===== config.mk =====
export PLATFORM = asap7
export DESIGN_NAME = rfile_track_avg
export DESIGN_NICKNAME = d
export VERILOG_FILES = /design/src/rtl/rfile_track_avg.sv
export SDC_FILE = /design/constraint.sdc
export NUM_CORES = 1
export LEC_CHECK = 0
export BUFFER_PORTS_ARGS = -buffer_cell BUFx2_ASAP7_75t_R
export CELL_PAD_IN_SITES_DETAIL_PLACEMENT = 1
export CELL_PAD_IN_SITES_GLOBAL_PLACEMENT = 2
export CORE_MARGIN = 0.75
export CORE_UTILIZATION = 46
export CORNER = BC
export DETAILED_ROUTE_END_ITERATION = 6
export HOLD_SLACK_MARGIN = 10.0
export PLACE_DENSITY = 0.89
export SYNTH_ARGS = -nofsm -noshare
export SYNTH_HDL_FRONTEND = slang
export SYNTH_SLANG_ARGS = --single-unit

===== constraint.sdc =====
# times in ps, capacitances in fF
create_clock -name clk -period 751 [get_ports clk]
set_input_delay 225.3 -clock clk [delete_from_list [all_inputs] [get_ports clk]]
set_output_delay 225.3 -clock clk [all_outputs]
set_load 5 [all_outputs]

===== src/rtl/rfile_track_avg.sv =====
// rfile_track_avg
// Moving-average tracker for the position fixes coming out of the RSSI
// localiser. Keeps the last DEPTH accepted fixes in a circular window,
// publishes the rounded mean one cycle after each window update, rejects
// fixes that jump too far from the published mean, and re-acquires after
// OUTLIER_MAX consecutive rejects.
//
// Ports
//   clk        clock, all state updates on the rising edge
//   rst        asynchronous active-high reset
//   clear      synchronous flush of the window (wins over in_valid)
//   in_valid   fix strobe
//   xt, yt     fix coordinates, sampled when in_valid=1
//   avg_x/y    published rounded average (registered)
//   avg_valid  one-cycle pulse when avg_x/avg_y are updated
//   reject     one-cycle pulse when a fix is discarded as an outlier
//   locked     1 while tracking (window full)
//   fill       number of valid window entries, 0..DEPTH
module rfile_track_avg #(
    parameter int DEPTH       = 4,
    parameter int LOG2D       = 2,
    parameter int JUMP_TH     = 16,
    parameter int OUTLIER_MAX = 3
) (
    input  logic             clk,
    input  logic             rst,
    input  logic             clear,
    input  logic             in_valid,
    input  logic [7:0]       xt,
    input  logic [7:0]       yt,
    output logic [7:0]       avg_x,
    output logic [7:0]       avg_y,
    output logic             avg_valid,
    output logic             reject,
    output logic             locked,
    output logic [LOG2D:0]   fill
);

    localparam int SW  = 8 + LOG2D;                  // sums never overflow
    localparam int FW  = LOG2D + 1;
    localparam int OCW = $clog2(OUTLIER_MAX + 1);

    localparam logic [FW-1:0]  FILL_LAST = FW'(DEPTH - 1);
    localparam logic [OCW-1:0] OC_LAST   = OCW'(OUTLIER_MAX - 1);
    localparam logic [7:0]     JUMP_LIM  = 8'(JUMP_TH);
    localparam logic [SW:0]    HALF      = (SW + 1)'(DEPTH / 2);

    typedef enum logic {WARMUP, TRACK} state_t;

    state_t              state_reg, state_next;
    logic [7:0]          win_x_reg [DEPTH];
    logic [7:0]          win_y_reg [DEPTH];
    logic [LOG2D-1:0]    wr_ptr_reg, wr_ptr_next;
    logic [SW-1:0]       sum_x_reg, sum_x_next;
    logic [SW-1:0]       sum_y_reg, sum_y_next;
    logic [FW-1:0]       fill_reg, fill_next;
    logic [OCW-1:0]      oc_reg, oc_next;
    logic                pub_pend_reg, pub_pend_next;
    logic                rej_pend_reg, rej_pend_next;
    logic [7:0]          avg_x_reg, avg_y_reg;
    logic                avg_valid_reg, reject_reg;

    logic                do_write;
    logic                do_relock;
    logic [7:0]          old_x, old_y;
    logic [7:0]          dev_x, dev_y;
    logic                jump;

    // Oldest entry is the one the pointer is about to overwrite.
    assign old_x = win_x_reg[wr_ptr_reg];
    assign old_y = win_y_reg[wr_ptr_reg];

    // Deviation is against the average currently published, even if a
    // newer one is about to be registered on this very edge.
    assign dev_x = (xt >= avg_x_reg) ? (xt - avg_x_reg) : (avg_x_reg - xt);
    assign dev_y = (yt >= avg_y_reg) ? (yt - avg_y_reg) : (avg_y_reg - yt);
    assign jump  = (dev_x > JUMP_LIM) || (dev_y > JUMP_LIM);

    // ------------------------------------------------------------------
    // State register
    // ------------------------------------------------------------------
    always_ff @(posedge clk or posedge rst) begin
        if (rst) begin
            state_reg    <= WARMUP;
            wr_ptr_reg   <= '0;
            sum_x_reg    <= '0;
            sum_y_reg    <= '0;
            fill_reg     <= '0;
            oc_reg       <= '0;
            pub_pend_reg <= 1'b0;
            rej_pend_reg <= 1'b0;
        end else begin
            state_reg    <= state_next;
            wr_ptr_reg   <= wr_ptr_next;
            sum_x_reg    <= sum_x_next;
            sum_y_reg    <= sum_y_next;
            fill_reg     <= fill_next;
            oc_reg       <= oc_next;
            pub_pend_reg <= pub_pend_next;
            rej_pend_reg <= rej_pend_next;
        end
    end

    // ------------------------------------------------------------------
    // Next-state and window control
    // ------------------------------------------------------------------
    always_comb begin
        state_next    = state_reg;
        wr_ptr_next   = wr_ptr_reg;
        sum_x_next    = sum_x_reg;
        sum_y_next    = sum_y_reg;
        fill_next     = fill_reg;
        oc_next       = oc_reg;
        pub_pend_next = 1'b0;
        rej_pend_next = 1'b0;
        do_write      = 1'b0;
        do_relock     = 1'b0;

        if (clear) begin
            state_next  = WARMUP;
            wr_ptr_next = '0;
            sum_x_next  = '0;
            sum_y_next  = '0;
            fill_next   = '0;
            oc_next     = '0;
        end else if (in_valid) begin
            case (state_reg)
                WARMUP: begin
                    do_write    = 1'b1;
                    wr_ptr_next = wr_ptr_reg + LOG2D'(1);
                    sum_x_next  = sum_x_reg + SW'(xt);
                    sum_y_next  = sum_y_reg + SW'(yt);
                    fill_next   = fill_reg + FW'(1);
                    if (fill_reg == FILL_LAST) begin
                        state_next    = TRACK;
                        pub_pend_next = 1'b1;
                    end
                end
                TRACK: begin
                    if (!jump) begin
                        do_write      = 1'b1;
                        wr_ptr_next   = wr_ptr_reg + LOG2D'(1);
                        // Modular arithmetic: the result is exact even if
                        // the intermediate would briefly go negative.
                        sum_x_next    = sum_x_reg + SW'(xt) - SW'(old_x);
                        sum_y_next    = sum_y_reg + SW'(yt) - SW'(old_y);
                        oc_next       = '0;
                        pub_pend_next = 1'b1;
                    end else begin
                        rej_pend_next = 1'b1;
                        if (oc_reg == OC_LAST) begin
                            // Too many outliers in a row: assume the target
                            // really moved and restart the window from here.
                            do_relock   = 1'b1;
                            state_next  = WARMUP;
                            wr_ptr_next = LOG2D'(1);
                            sum_x_next  = SW'(xt);
                            sum_y_next  = SW'(yt);
                            fill_next   = FW'(1);
                            oc_next     = '0;
                        end else begin
                            oc_next = oc_reg + OCW'(1);
                        end
                    end
                end
                default: state_next = WARMUP;
            endcase
        end
    end

    // ------------------------------------------------------------------
    // Window storage, one register pair per entry
    // ------------------------------------------------------------------
    generate
        for (genvar gi = 0; gi < DEPTH; gi++) begin : g_win
            always_ff @(posedge clk or posedge rst) begin
                if (rst) begin
                    win_x_reg[gi] <= '0;
                    win_y_reg[gi] <= '0;
                end else if (clear) begin
                    win_x_reg[gi] <= '0;
                    win_y_reg[gi] <= '0;
                end else if (do_relock) begin
                    win_x_reg[gi] <= (gi == 0) ? xt : 8'd0;
                    win_y_reg[gi] <= (gi == 0) ? yt : 8'd0;
                end else if (do_write && (wr_ptr_reg == LOG2D'(gi))) begin
                    win_x_reg[gi] <= xt;
                    win_y_reg[gi] <= yt;
                end
            end
        end
    endgenerate

    // ------------------------------------------------------------------
    // Output stage: publishes from the sums one cycle after the update
    // ------------------------------------------------------------------
    always_ff @(posedge clk or posedge rst) begin
        if (rst) begin
            avg_x_reg     <= '0;
            avg_y_reg     <= '0;
            avg_valid_reg <= 1'b0;
            reject_reg    <= 1'b0;
        end else if (clear) begin
            avg_x_reg     <= '0;
            avg_y_reg     <= '0;
            avg_valid_reg <= 1'b0;
            reject_reg    <= 1'b0;
        end else begin
            avg_valid_reg <= pub_pend_reg;
            reject_reg    <= rej_pend_reg;
            if (pub_pend_reg) begin
                // Round half up; (255*DEPTH + DEPTH/2) >> LOG2D is 255.
                avg_x_reg <= 8'(({1'b0, sum_x_reg} + HALF) >> LOG2D);
                avg_y_reg <= 8'(({1'b0, sum_y_reg} + HALF) >> LOG2D);
            end
        end
    end

    assign avg_x     = avg_x_reg;
    assign avg_y     = avg_y_reg;
    assign avg_valid = avg_valid_reg;
    assign reject    = reject_reg;
    assign locked    = (state_reg == TRACK);
    assign fill      = fill_reg;

endmodule


---- Word-level counts from Yosys, hierarchy flattened ----
Index checks and enable logic that the tools add are counted.
cells by class
  bitwise logic cells ..................... 2
  $add $sub $neg .......................... 13
  magnitude comparators ................... 5
  mux-type cells .......................... 85
  equality and inequality tests ........... 8
  reductions and logical operators ........ 16
operator list
  cell                                                    number
  two-way mux 8 bit                                       34
  two-way mux 10 bit                                      8
  one-hot mux 10 bit (2 select lines)                     2
  binary-select mux 8 bit (select 2 bit)                  2
  subtractor 8 bit                                        4
  two-way mux 1 bit                                       21
  adder 10 x 2 -> 10 bit (second input constant)          2
  adder 10 x 8 -> 10 bit                                  2
  subtractor 10 x 8 -> 10 bit                             2
  two-way mux 2 bit                                       9
  >= comparator 8 bit                                     2
  > comparator 8 x 5 -> 1 bit (second input constant)     2
  two-way mux 3 bit                                       4
  nonzero test 3 bit                                      4
  == test 2 bit (second input constant)                   3
  inequality test 3 x 2 -> 1 bit (second input constant)  2
  one-hot mux 1 bit (2 select lines)                      3
  one-hot mux 3 bit (2 select lines)                      1
  nonzero test 2 bit                                      3
  adder 2 x 1 -> 2 bit (second input constant)            2
  logical AND 1 bit                                       4
  inequality test 4 x 3 -> 1 bit (second input constant)  1
  one-hot mux 2 bit (2 select lines)                      1
  AND reduction 2 bit                                     2
  other kinds (9)                                         9
word-level totals
  bits in registers ....................... 112
  word-level logic and storage cells ...... 149
  input bits .............................. 20
  output and inout bits ................... 22

---- Longest topological paths before layout ----
Gate-level depths: netlist (run 1).
  depth after elaboration ................. 12
  depth in mapped cells ................... 25
  depth with buffers taken out ............ 20

---- Worst setup path before layout (run 1) ----
OpenSTA, ideal clock, no wires.
  kind .................................... in2reg
  from .................................... input port yt[0]
  to ...................................... register sum_y_reg[9]
  arrival time ............................ 567.2 ps
  library setup time ...................... 15.1 ps
  path buffers ............................ 1
  data required time ...................... 735.9 ps
  stages on the path ...................... 20
  slack ................................... 168.7 ps
  path through ............................ BUFx4f -> NAND2x1 -> FAx1 -> INVx1 -> FAx1 -> INVx1 -> FAx1 -> INVx1 -> FAx1 -> INVx1 -> MAJx2 -> MAJx2 -> FAx1 -> MAJx2 -> NOR2x1 -> AND3x1 -> INVx1 -> AND5x1 -> AOI21x1 -> OAI21x1
between the ends
  longest elaborated chain between the ends .. 8
  elaborated cells on any way between the ends .. 14
  classes of those cells .................. add/sub: 4; order compare: 2; eq/ne: 1; mux: 5; reduce/logical: 2
RTL lines
  item                                                     RTL line  text
  from (decl)                                              30        input logic [7:0] yt,
  subtractor 8 bit or >= comparator 8 bit (tied branches)  76        assign dev_y = (yt >= avg_y_reg) ? (yt - avg_y_reg) : (avg_y_reg - yt);
  two-way mux 8 bit                                        76
  > comparator 8 x 5 -> 1 bit                              77        assign jump = (dev_x > JUMP_LIM) || (dev_y > JUMP_LIM);
  logical OR 1 bit                                         77
  two-way mux 10 bit                                       140       if (!jump) begin
  one-hot mux 10 bit (2 select lines)                      127       case (state_reg)
  two-way mux 10 bit                                       126       end else if (in_valid) begin
  two-way mux 10 bit                                       119       if (clear) begin
  to (signal assigned)                                     96        sum_y_reg <= sum_y_next;
  to (decl)                                                55        logic [SW-1:0] sum_y_reg, sum_y_next;
Parallel ways exist; a longest one is shown, timed or not. The select of a mux whose other input is x is not followed.
A chain may end at the register's enable or synchronous reset.

---- Worst setup path in the final report (run 1) ----
  from .................................... input port yt[4]
  to ...................................... register win_y_reg[6] in the netlist's numbering
between the ends
  longest elaborated chain between the ends .. 10
  elaborated cells on any way between the ends .. 18
  classes of those cells .................. add/sub: 2; order compare: 2; mux: 11; reduce/logical: 3
RTL lines
  item                                                                     RTL line  text
  subtractor 8 bit or >= comparator 8 bit (tied branches)                  76
  two-way mux 8 bit *                                                      76
  > comparator 8 x 5 -> 1 bit *                                            77
  logical OR 1 bit *                                                       77
  two-way mux 1 bit                                                        140
  one-hot mux 1 bit (2 select lines) or two-way mux 1 bit (tied branches)  127
  two-way mux 1 bit                                                        126
  two-way mux 1 bit                                                        119
  logical AND 1 bit or two-way mux 8 bit (tied branches)                   186, 183
  nonzero test 3 bit (no line) or two-way mux 8 bit (tied branches)        --
  to (signal, indexed assignment)                                          185       win_y_reg[gi] <= (gi == 0) ? yt : 8'd0;
  to (signal, indexed assignment)                                          188       win_y_reg[gi] <= yt;
  to (decl)                                                                52        logic [7:0] win_y_reg [DEPTH];
Every way passes the cells marked *; elsewhere a longest branch is shown, timed or not.

==> impl_metrics.yaml, run 1 <==
sta:
  finalHoldViolations: 0
  max-slew-margin-rel_pct: 39.10
  finClkSkew_ps: 5.668
  finalSetupTns_ps: 0
  worstMarginPinSlew_ps: 194.9
  min_period_ps: 576.0
  rsz0062_at_grt: "no"
  fmax_ghz: 1.736
  slew_violations: 0
  setup_violations: 0
  fin_crit_sh_pct: 76.69
clock_network:
  root_buffer: "BUFx4"
  postCtsSetupBuffers: 0
  cts_tree: "done"
  cts-resized-gates: 0
  cts_buffer_depth: 2
  path_clk_slew_ps: 26
  numCtsBuffers: 9
  htreeDepth: 3
  holdBufCountCts: 0
  insertion_delay_ps: 53
  clock_sinks: 112
finish:
  insertedDiodeCount: 0
  final_core_utilization_pct: 49.80
  seqCellArea_um2: 42.46
  multi_input_area_um2: 75.71
  fin_area_um2: 136.8
  drive_gt1_share_pct: 36.86
  fillers: 1879
  finalNonFillerCells: 1180
  area_delta_synth_final_pct: 6.237
  nNetsFinal: 1086
detailed_routing:
  wl_per_cell_um: 2.431
  drc_errors: 0
  dr.pass1.iters: 4
  vias_per_cell: 7.820
  drt.antenna.violating_nets: 0
  wl_m2_um: 1142
  m4_length_um: 208
  routed-wl-m3_um: 1485
  via_count: 9228
  drt_iter0_drc: 244
  totalWireLength_um: 2868
logic_synthesis:
  synthFlopType: "DFFASRHQNx1"
  syn_area_um2: 128.8
  async_flop_share_pct: 100.0
  ys_ff_latch: 112
  ys_warn_count: 1
  synth_cell_types: 50
  syn_inst: 957
  yosysSeqAreaShare_pct: 32.96
  avgSynthCellArea_um2: 0.1346
placed_design:
  post-dp-hpwl_um: 1991
  placed_cell_area_um2: 134.7
  port_buffers: 41
  gp_congestion: 0.5593
  placed_cells: 1164
die:
  fp-row-count: 61
  start_util_pct: 46.87
  die_x_um: 18.23
  dieHeight_um: 18.23
  core_um2: 274.8
  die_area_um2: 332.5
  ioPinCount: 42
grt:
  grtUsageTotal_pct: 10.59
  overflow: 0
  grt_pass1_wl_um: 4447
  first_global_vias: 8490
  grt_max_degree: 93
hold_path:
  hp-class: "reg2reg"
setup_path:
  critPathRequiredTime_ps: 789
  worstPathArrival_ps: 614
  worstPathMaxFanout: 51
  worst_setup_path_start_kind: "primary input"
  endpoint_kind: "flip-flop"
  critPathKind: "in2reg"
outcome:
  status: "finished, final reports clean"
power:
  power_density_nw_per_um2: 5300
  p_total_mw: 0.7252
  ir_drop_mv: 2.620
  total_leakage_power_nw: 75.43
job:
  maxCapViolCount: 0
[cell type report]
class / count / area share, %
Clock buffer: 11 / 0.8523
Clock inverter: 5 / 0.6925
Inverter: 102 / 3.271
Multi-Input combinational cell: 669 / 55.33
Sequential cell: 112 / 31.02
Tap cell: 122 / 2.600
Tie cell: 112 / 3.580
Timing Repair Buffer: 47 / 2.653
[layout by cell type (no fill, tap or decap), types with 21 or more instances in the layout]
cell         instances
OAI21x1             21
NAND2x1             88
AOI211x1            21
INVx1              101
AND2x2              68
XNOR2x2             37
OA21x2              28
DFFASRHQNx1        112
OA211x2             83
AO21x1              80
NOR2x1              26
OR2x2               29
BUFx2               42
MAJx2               24
TIEHIx1            112
[cells by family (layout without fill, tap and decap cells)]
group / count (synthesis) / after routing / synth area share (%)
AOI/OAI and AO/OA: 303 / 303 / 27.99
and+or+nand+nor: 269 / 269 / 18.74
buffers and inverters: 175 / 165 / 8.229
DFF: 112 / 112 / 32.96
xor gates and xnor gates: 60 / 60 / 7.538
adders and majority gates: 37 / 37 / 4.505
other: 1 / 112 / 0.03396
[worst paths after layout]
kind | from | endpoint | slack, ps | cells past startpoint
max in group asynchronous | rst | sum_x_reg[6] | 460 | 3
worst max register to register | wr_ptr_reg[0] | sum_y_reg[9] | 249 | 21
min in group asynchronous | rst | win_y_reg[26] | 182 | 2
worst max-delay path | yt[4] | win_y_reg[6] | 175 | 12
worst min register to register | rej_pend_reg | reject | 37 | 1
worst min-delay path | rej_pend_reg | reject | 37 | 1
[routing by layer]
metal	GRT usage (%)	up-vias	part of all wire, %
M1	-	3342	-
M2	25.78	5383	40
M3	22.84	458	52
M5	1.225	3	1.0
M6	0	0	0.035
M4	1.530	42	7.3
M7	0	-	0
[critical path, cell delays in order]
cell and delay (ps):
BUFx2 25, AO22x1 29, OA211x2 30, OA22x2 25
OR3x1 26, AND3x1 15, OR3x1 21, AND4x2 17
AO21x1 22, BUFx6f 25, NAND2x1 81, OA211x2 35
[cell usage after synthesis (all sizes together) (24+ instances only)]
cell type | count | area, um^2
DFFASRHQN | 112 | 42.46
AND2 | 68 | 5.949
BUF | 73 | 6.138
XNOR2 | 39 | 6.284
AO21 | 91 | 8.121
OR2 | 29 | 2.537
NAND2 | 90 | 7.990
NOR2 | 26 | 2.274
MAJ | 24 | 3.149
INV | 102 | 4.461
OA211 | 83 | 9.681
OA21 | 28 | 2.858
[report_power, final]
| part | internal (mW) | total (mW) | switching [mW] |
|---|---|---|---|
| clock network | 0.0433 | 0.128 | 0.0844 |
| logic | 0.202 | 0.393 | 0.191 |
| registers | 0.172 | 0.204 | 0.0325 |
[stage by stage]
| step | setup WS (ps) | hold slack (ps) |
|---|---|---|
| 2_1_floorplan | 168.7 | 35.70 |
| 3_3_place_gp | 137.9 | 37.53 |
| 3_5_place_dp | 133.7 | 36.35 |
| 4_1_cts | 188.2 | 37.43 |
| 5_1_grt | 174.6 | 38.40 |
| 6_report | 175.0 | 37.17 |
Power figures use the tool's default switching activity.
==> inputs of run 2 (changes only) <==
--- a/config.mk
+++ b/config.mk
@@ -9,11 +9,11 @@
 export CELL_PAD_IN_SITES_DETAIL_PLACEMENT = 1
 export CELL_PAD_IN_SITES_GLOBAL_PLACEMENT = 2
 export CORE_MARGIN = 0.75
-export CORE_UTILIZATION = 46
+export CORE_UTILIZATION = 39
 export CORNER = BC
 export DETAILED_ROUTE_END_ITERATION = 6
 export HOLD_SLACK_MARGIN = 10.0
-export PLACE_DENSITY = 0.89
+export PLACE_DENSITY = 0.81
 export SYNTH_ARGS = -nofsm -noshare
 export SYNTH_HDL_FRONTEND = slang
 export SYNTH_SLANG_ARGS = --single-unit
==> constraint.sdc (replaced) <==
# times in ps, capacitances in fF
create_clock -name clk -period 470 [get_ports clk]
set_input_delay 141 -clock clk [delete_from_list [all_inputs] [get_ports clk]]
set_output_delay 141 -clock clk [all_outputs]
set_load 5 [all_outputs]
==> run 2 against run 1 <==
Final cell count grew 6.3%. Hold slack lost 1.2 ps. Sequential share of layout area shrank 1.3 points. Global-route usage shrank 0.99 points. Register-to-register slack lost 210 ps. Setup slack lost 150 ps. Clock skew shrank 0.29 ps.
==> impl_metrics.yaml, run 2 (same netlist as run 1, synthesis figures left out) <==
setup_path:
  worstPathMaxFanout: 3
  critPathRequiredTime_ps: 510
  r2r_cells: 19
  endpoint_kind: "flip-flop"
  worstPathArrival_ps: 486
  startpoint: "yt[0]"
  rrSetupSlack_ps: 41
  rr_startpoint: "wr_ptr_reg[1]"
  timing.rr.end: "sum_y_reg[8]"
  critPathKind: "in2reg"
  worst_setup_path_start_kind: "primary input"
detailed_routing:
  routed-wl-m3_um: 1558
  dr.pass1.iters: 4
  vias_per_cell: 7.548
  drt_iter0_drc: 274
  via_count: 9465
  totalWireLength_um: 3014
  wl_m2_um: 1222
  drt.antenna.violating_nets: 0
  m4_length_um: 193
  wl_per_cell_um: 2.404
  drc_errors: 0
die:
  die_area_um2: 387.0
  core_um2: 328.2
  ioPinCount: 42
  start_util_pct: 39.25
  fp-row-count: 67
  die_x_um: 19.67
  dieHeight_um: 19.67
clock_network:
  postCtsSetupBuffers: 0
  path_clk_slew_ps: 25
  htreeDepth: 3
  clock_sinks: 112
  cts_tree: "done"
  cts-resized-gates: 0
  numCtsBuffers: 9
  cts_buffer_depth: 2
  holdBufCountCts: 0
  insertion_delay_ps: 53
  root_buffer: "BUFx4"
placed_design:
  port_buffers: 41
  post-dp-hpwl_um: 2187
  gp_congestion: 0.5553
  placed_cell_area_um2: 141.5
sta:
  whs_ps: 35.94
  finalHoldViolations: 0
  finClkSkew_ps: 5.378
  min_period_ps: 446.8
  slew_violations: 0
  setup_violations: 0
  fmax_ghz: 2.238
  worstMarginPinSlew_ps: 184.6
  max-slew-margin-rel_pct: 42.30
  rsz0062_at_grt: "no"
  fin_crit_sh_pct: 95.05
finish:
  insertedDiodeCount: 0
  final_cell_mix: "DFFASRHQNx1, TIEHIx1, INVx1"
  seqCellArea_um2: 42.46
  fin_area_um2: 142.9
  multi_input_area_um2: 75.77
  drive_gt1_share_pct: 40.54
  fillers: 2120
  area_delta_synth_final_pct: 10.91
  nNetsFinal: 1150
power:
  ir_drop_mv: 2.354
  power_density_nw_per_um2: 8298
  total_leakage_power_nw: 81.81
hold_path:
  hp-class: "reg2reg"
  hold_depth: 1
  min_to: "reject"
  hold_path_startpoint: "rej_pend_reg"
grt:
  grt.busiest_layer: "M2"
  m4_usage_pct: 1.678
  gr-usage-m3_pct: 20.22
  overflow: 0
  m2_usage_pct: 23.29
  first_global_vias: 8950
  grt_max_degree: 45
  grt_pass1_wl_um: 4728
  grtUsageTotal_pct: 9.598
outcome:
  status: "finished, final reports clean"
job:
  maxCapViolCount: 0
-- run 2: cell count changes in the layout (fill, tap and decap cells not counted) --
cell,delta
NAND2x1,-1
INVx1,-1
CKINVDCx8,-1
INVx5,-2
CKINVDCx6p67,-1
INVx4,+1
BUFx6f,+12
INVx3,+2
BUFx3,+52
NAND2x2,+1
-- run 2: per-layer routing --
layer / part of all wire, % / up-vias
M4: 6.4 / 40
M6: 0 / 0
M2: 41 / 5569
M1: - / 3468
M5: 1.3 / 0
M3: 52 / 388
M7: 0 / -
-- run 2: where the power goes --
group          switching (mW)  total [mW]  leakage (nW)  internal (mW)
Sequential             0.0506       0.325          11.7          0.274
Combinational           0.319       0.676          69.1          0.358
Clock                   0.122       0.184          1.04         0.0622
Total                   0.491        1.19          81.8          0.694
-- run 2: layout make-up --
class                      instances  area share, %
inverter                         102          3.153
tap                              134          2.735
clock buffer                      11         0.8164
clock inverter                     3         0.1633
tie                              112          3.429
sequential                       112          29.72
multi-input combinational        669          53.04
timing repair buffer             111          6.950
-- run 2: worst max path at each step --
stage,to,slack (ps),depth (start not counted)
floorplan,sum_y_reg[8],-15,19
global placement,sum_y_reg[8],-27,19
detailed placement,sum_y_reg[8],-31,19
CTS,sum_y_reg[8],25,19
global route,sum_y_reg[8],14,19
finish,sum_y_reg[8],23,19
-- run 2: critical path, cell delays in order --
cell and delay (ps):
BUFx2 14, NAND2x2 12, FAx1 37, INVx1 15, FAx1 18, INVx1 14
FAx1 17, INVx1 13, FAx1 18, INVx1 13, MAJx2 23, MAJx2 21
FAx1 22, MAJx2 22, NOR2x1 11, XNOR2x2 26, AND4x1 23, AO21x1 12
AO21x1 11
-- run 2: metrics by stage --
stage	std cells	power [mW]	util (%)	setup WS (ps)	setup TNS [ps]
finish	1254	1.186	43.53	23.25	0
global route	1254	1.231	43.53	13.91	0
CTS	1254	1.190	43.53	24.70	0
detailed placement	1240	1.006	43.10	-30.90	-90.34
global placement	1240	1.002	43.10	-26.55	-75.21
floorplan	1068	0.9134	-	-15.38	-31.32
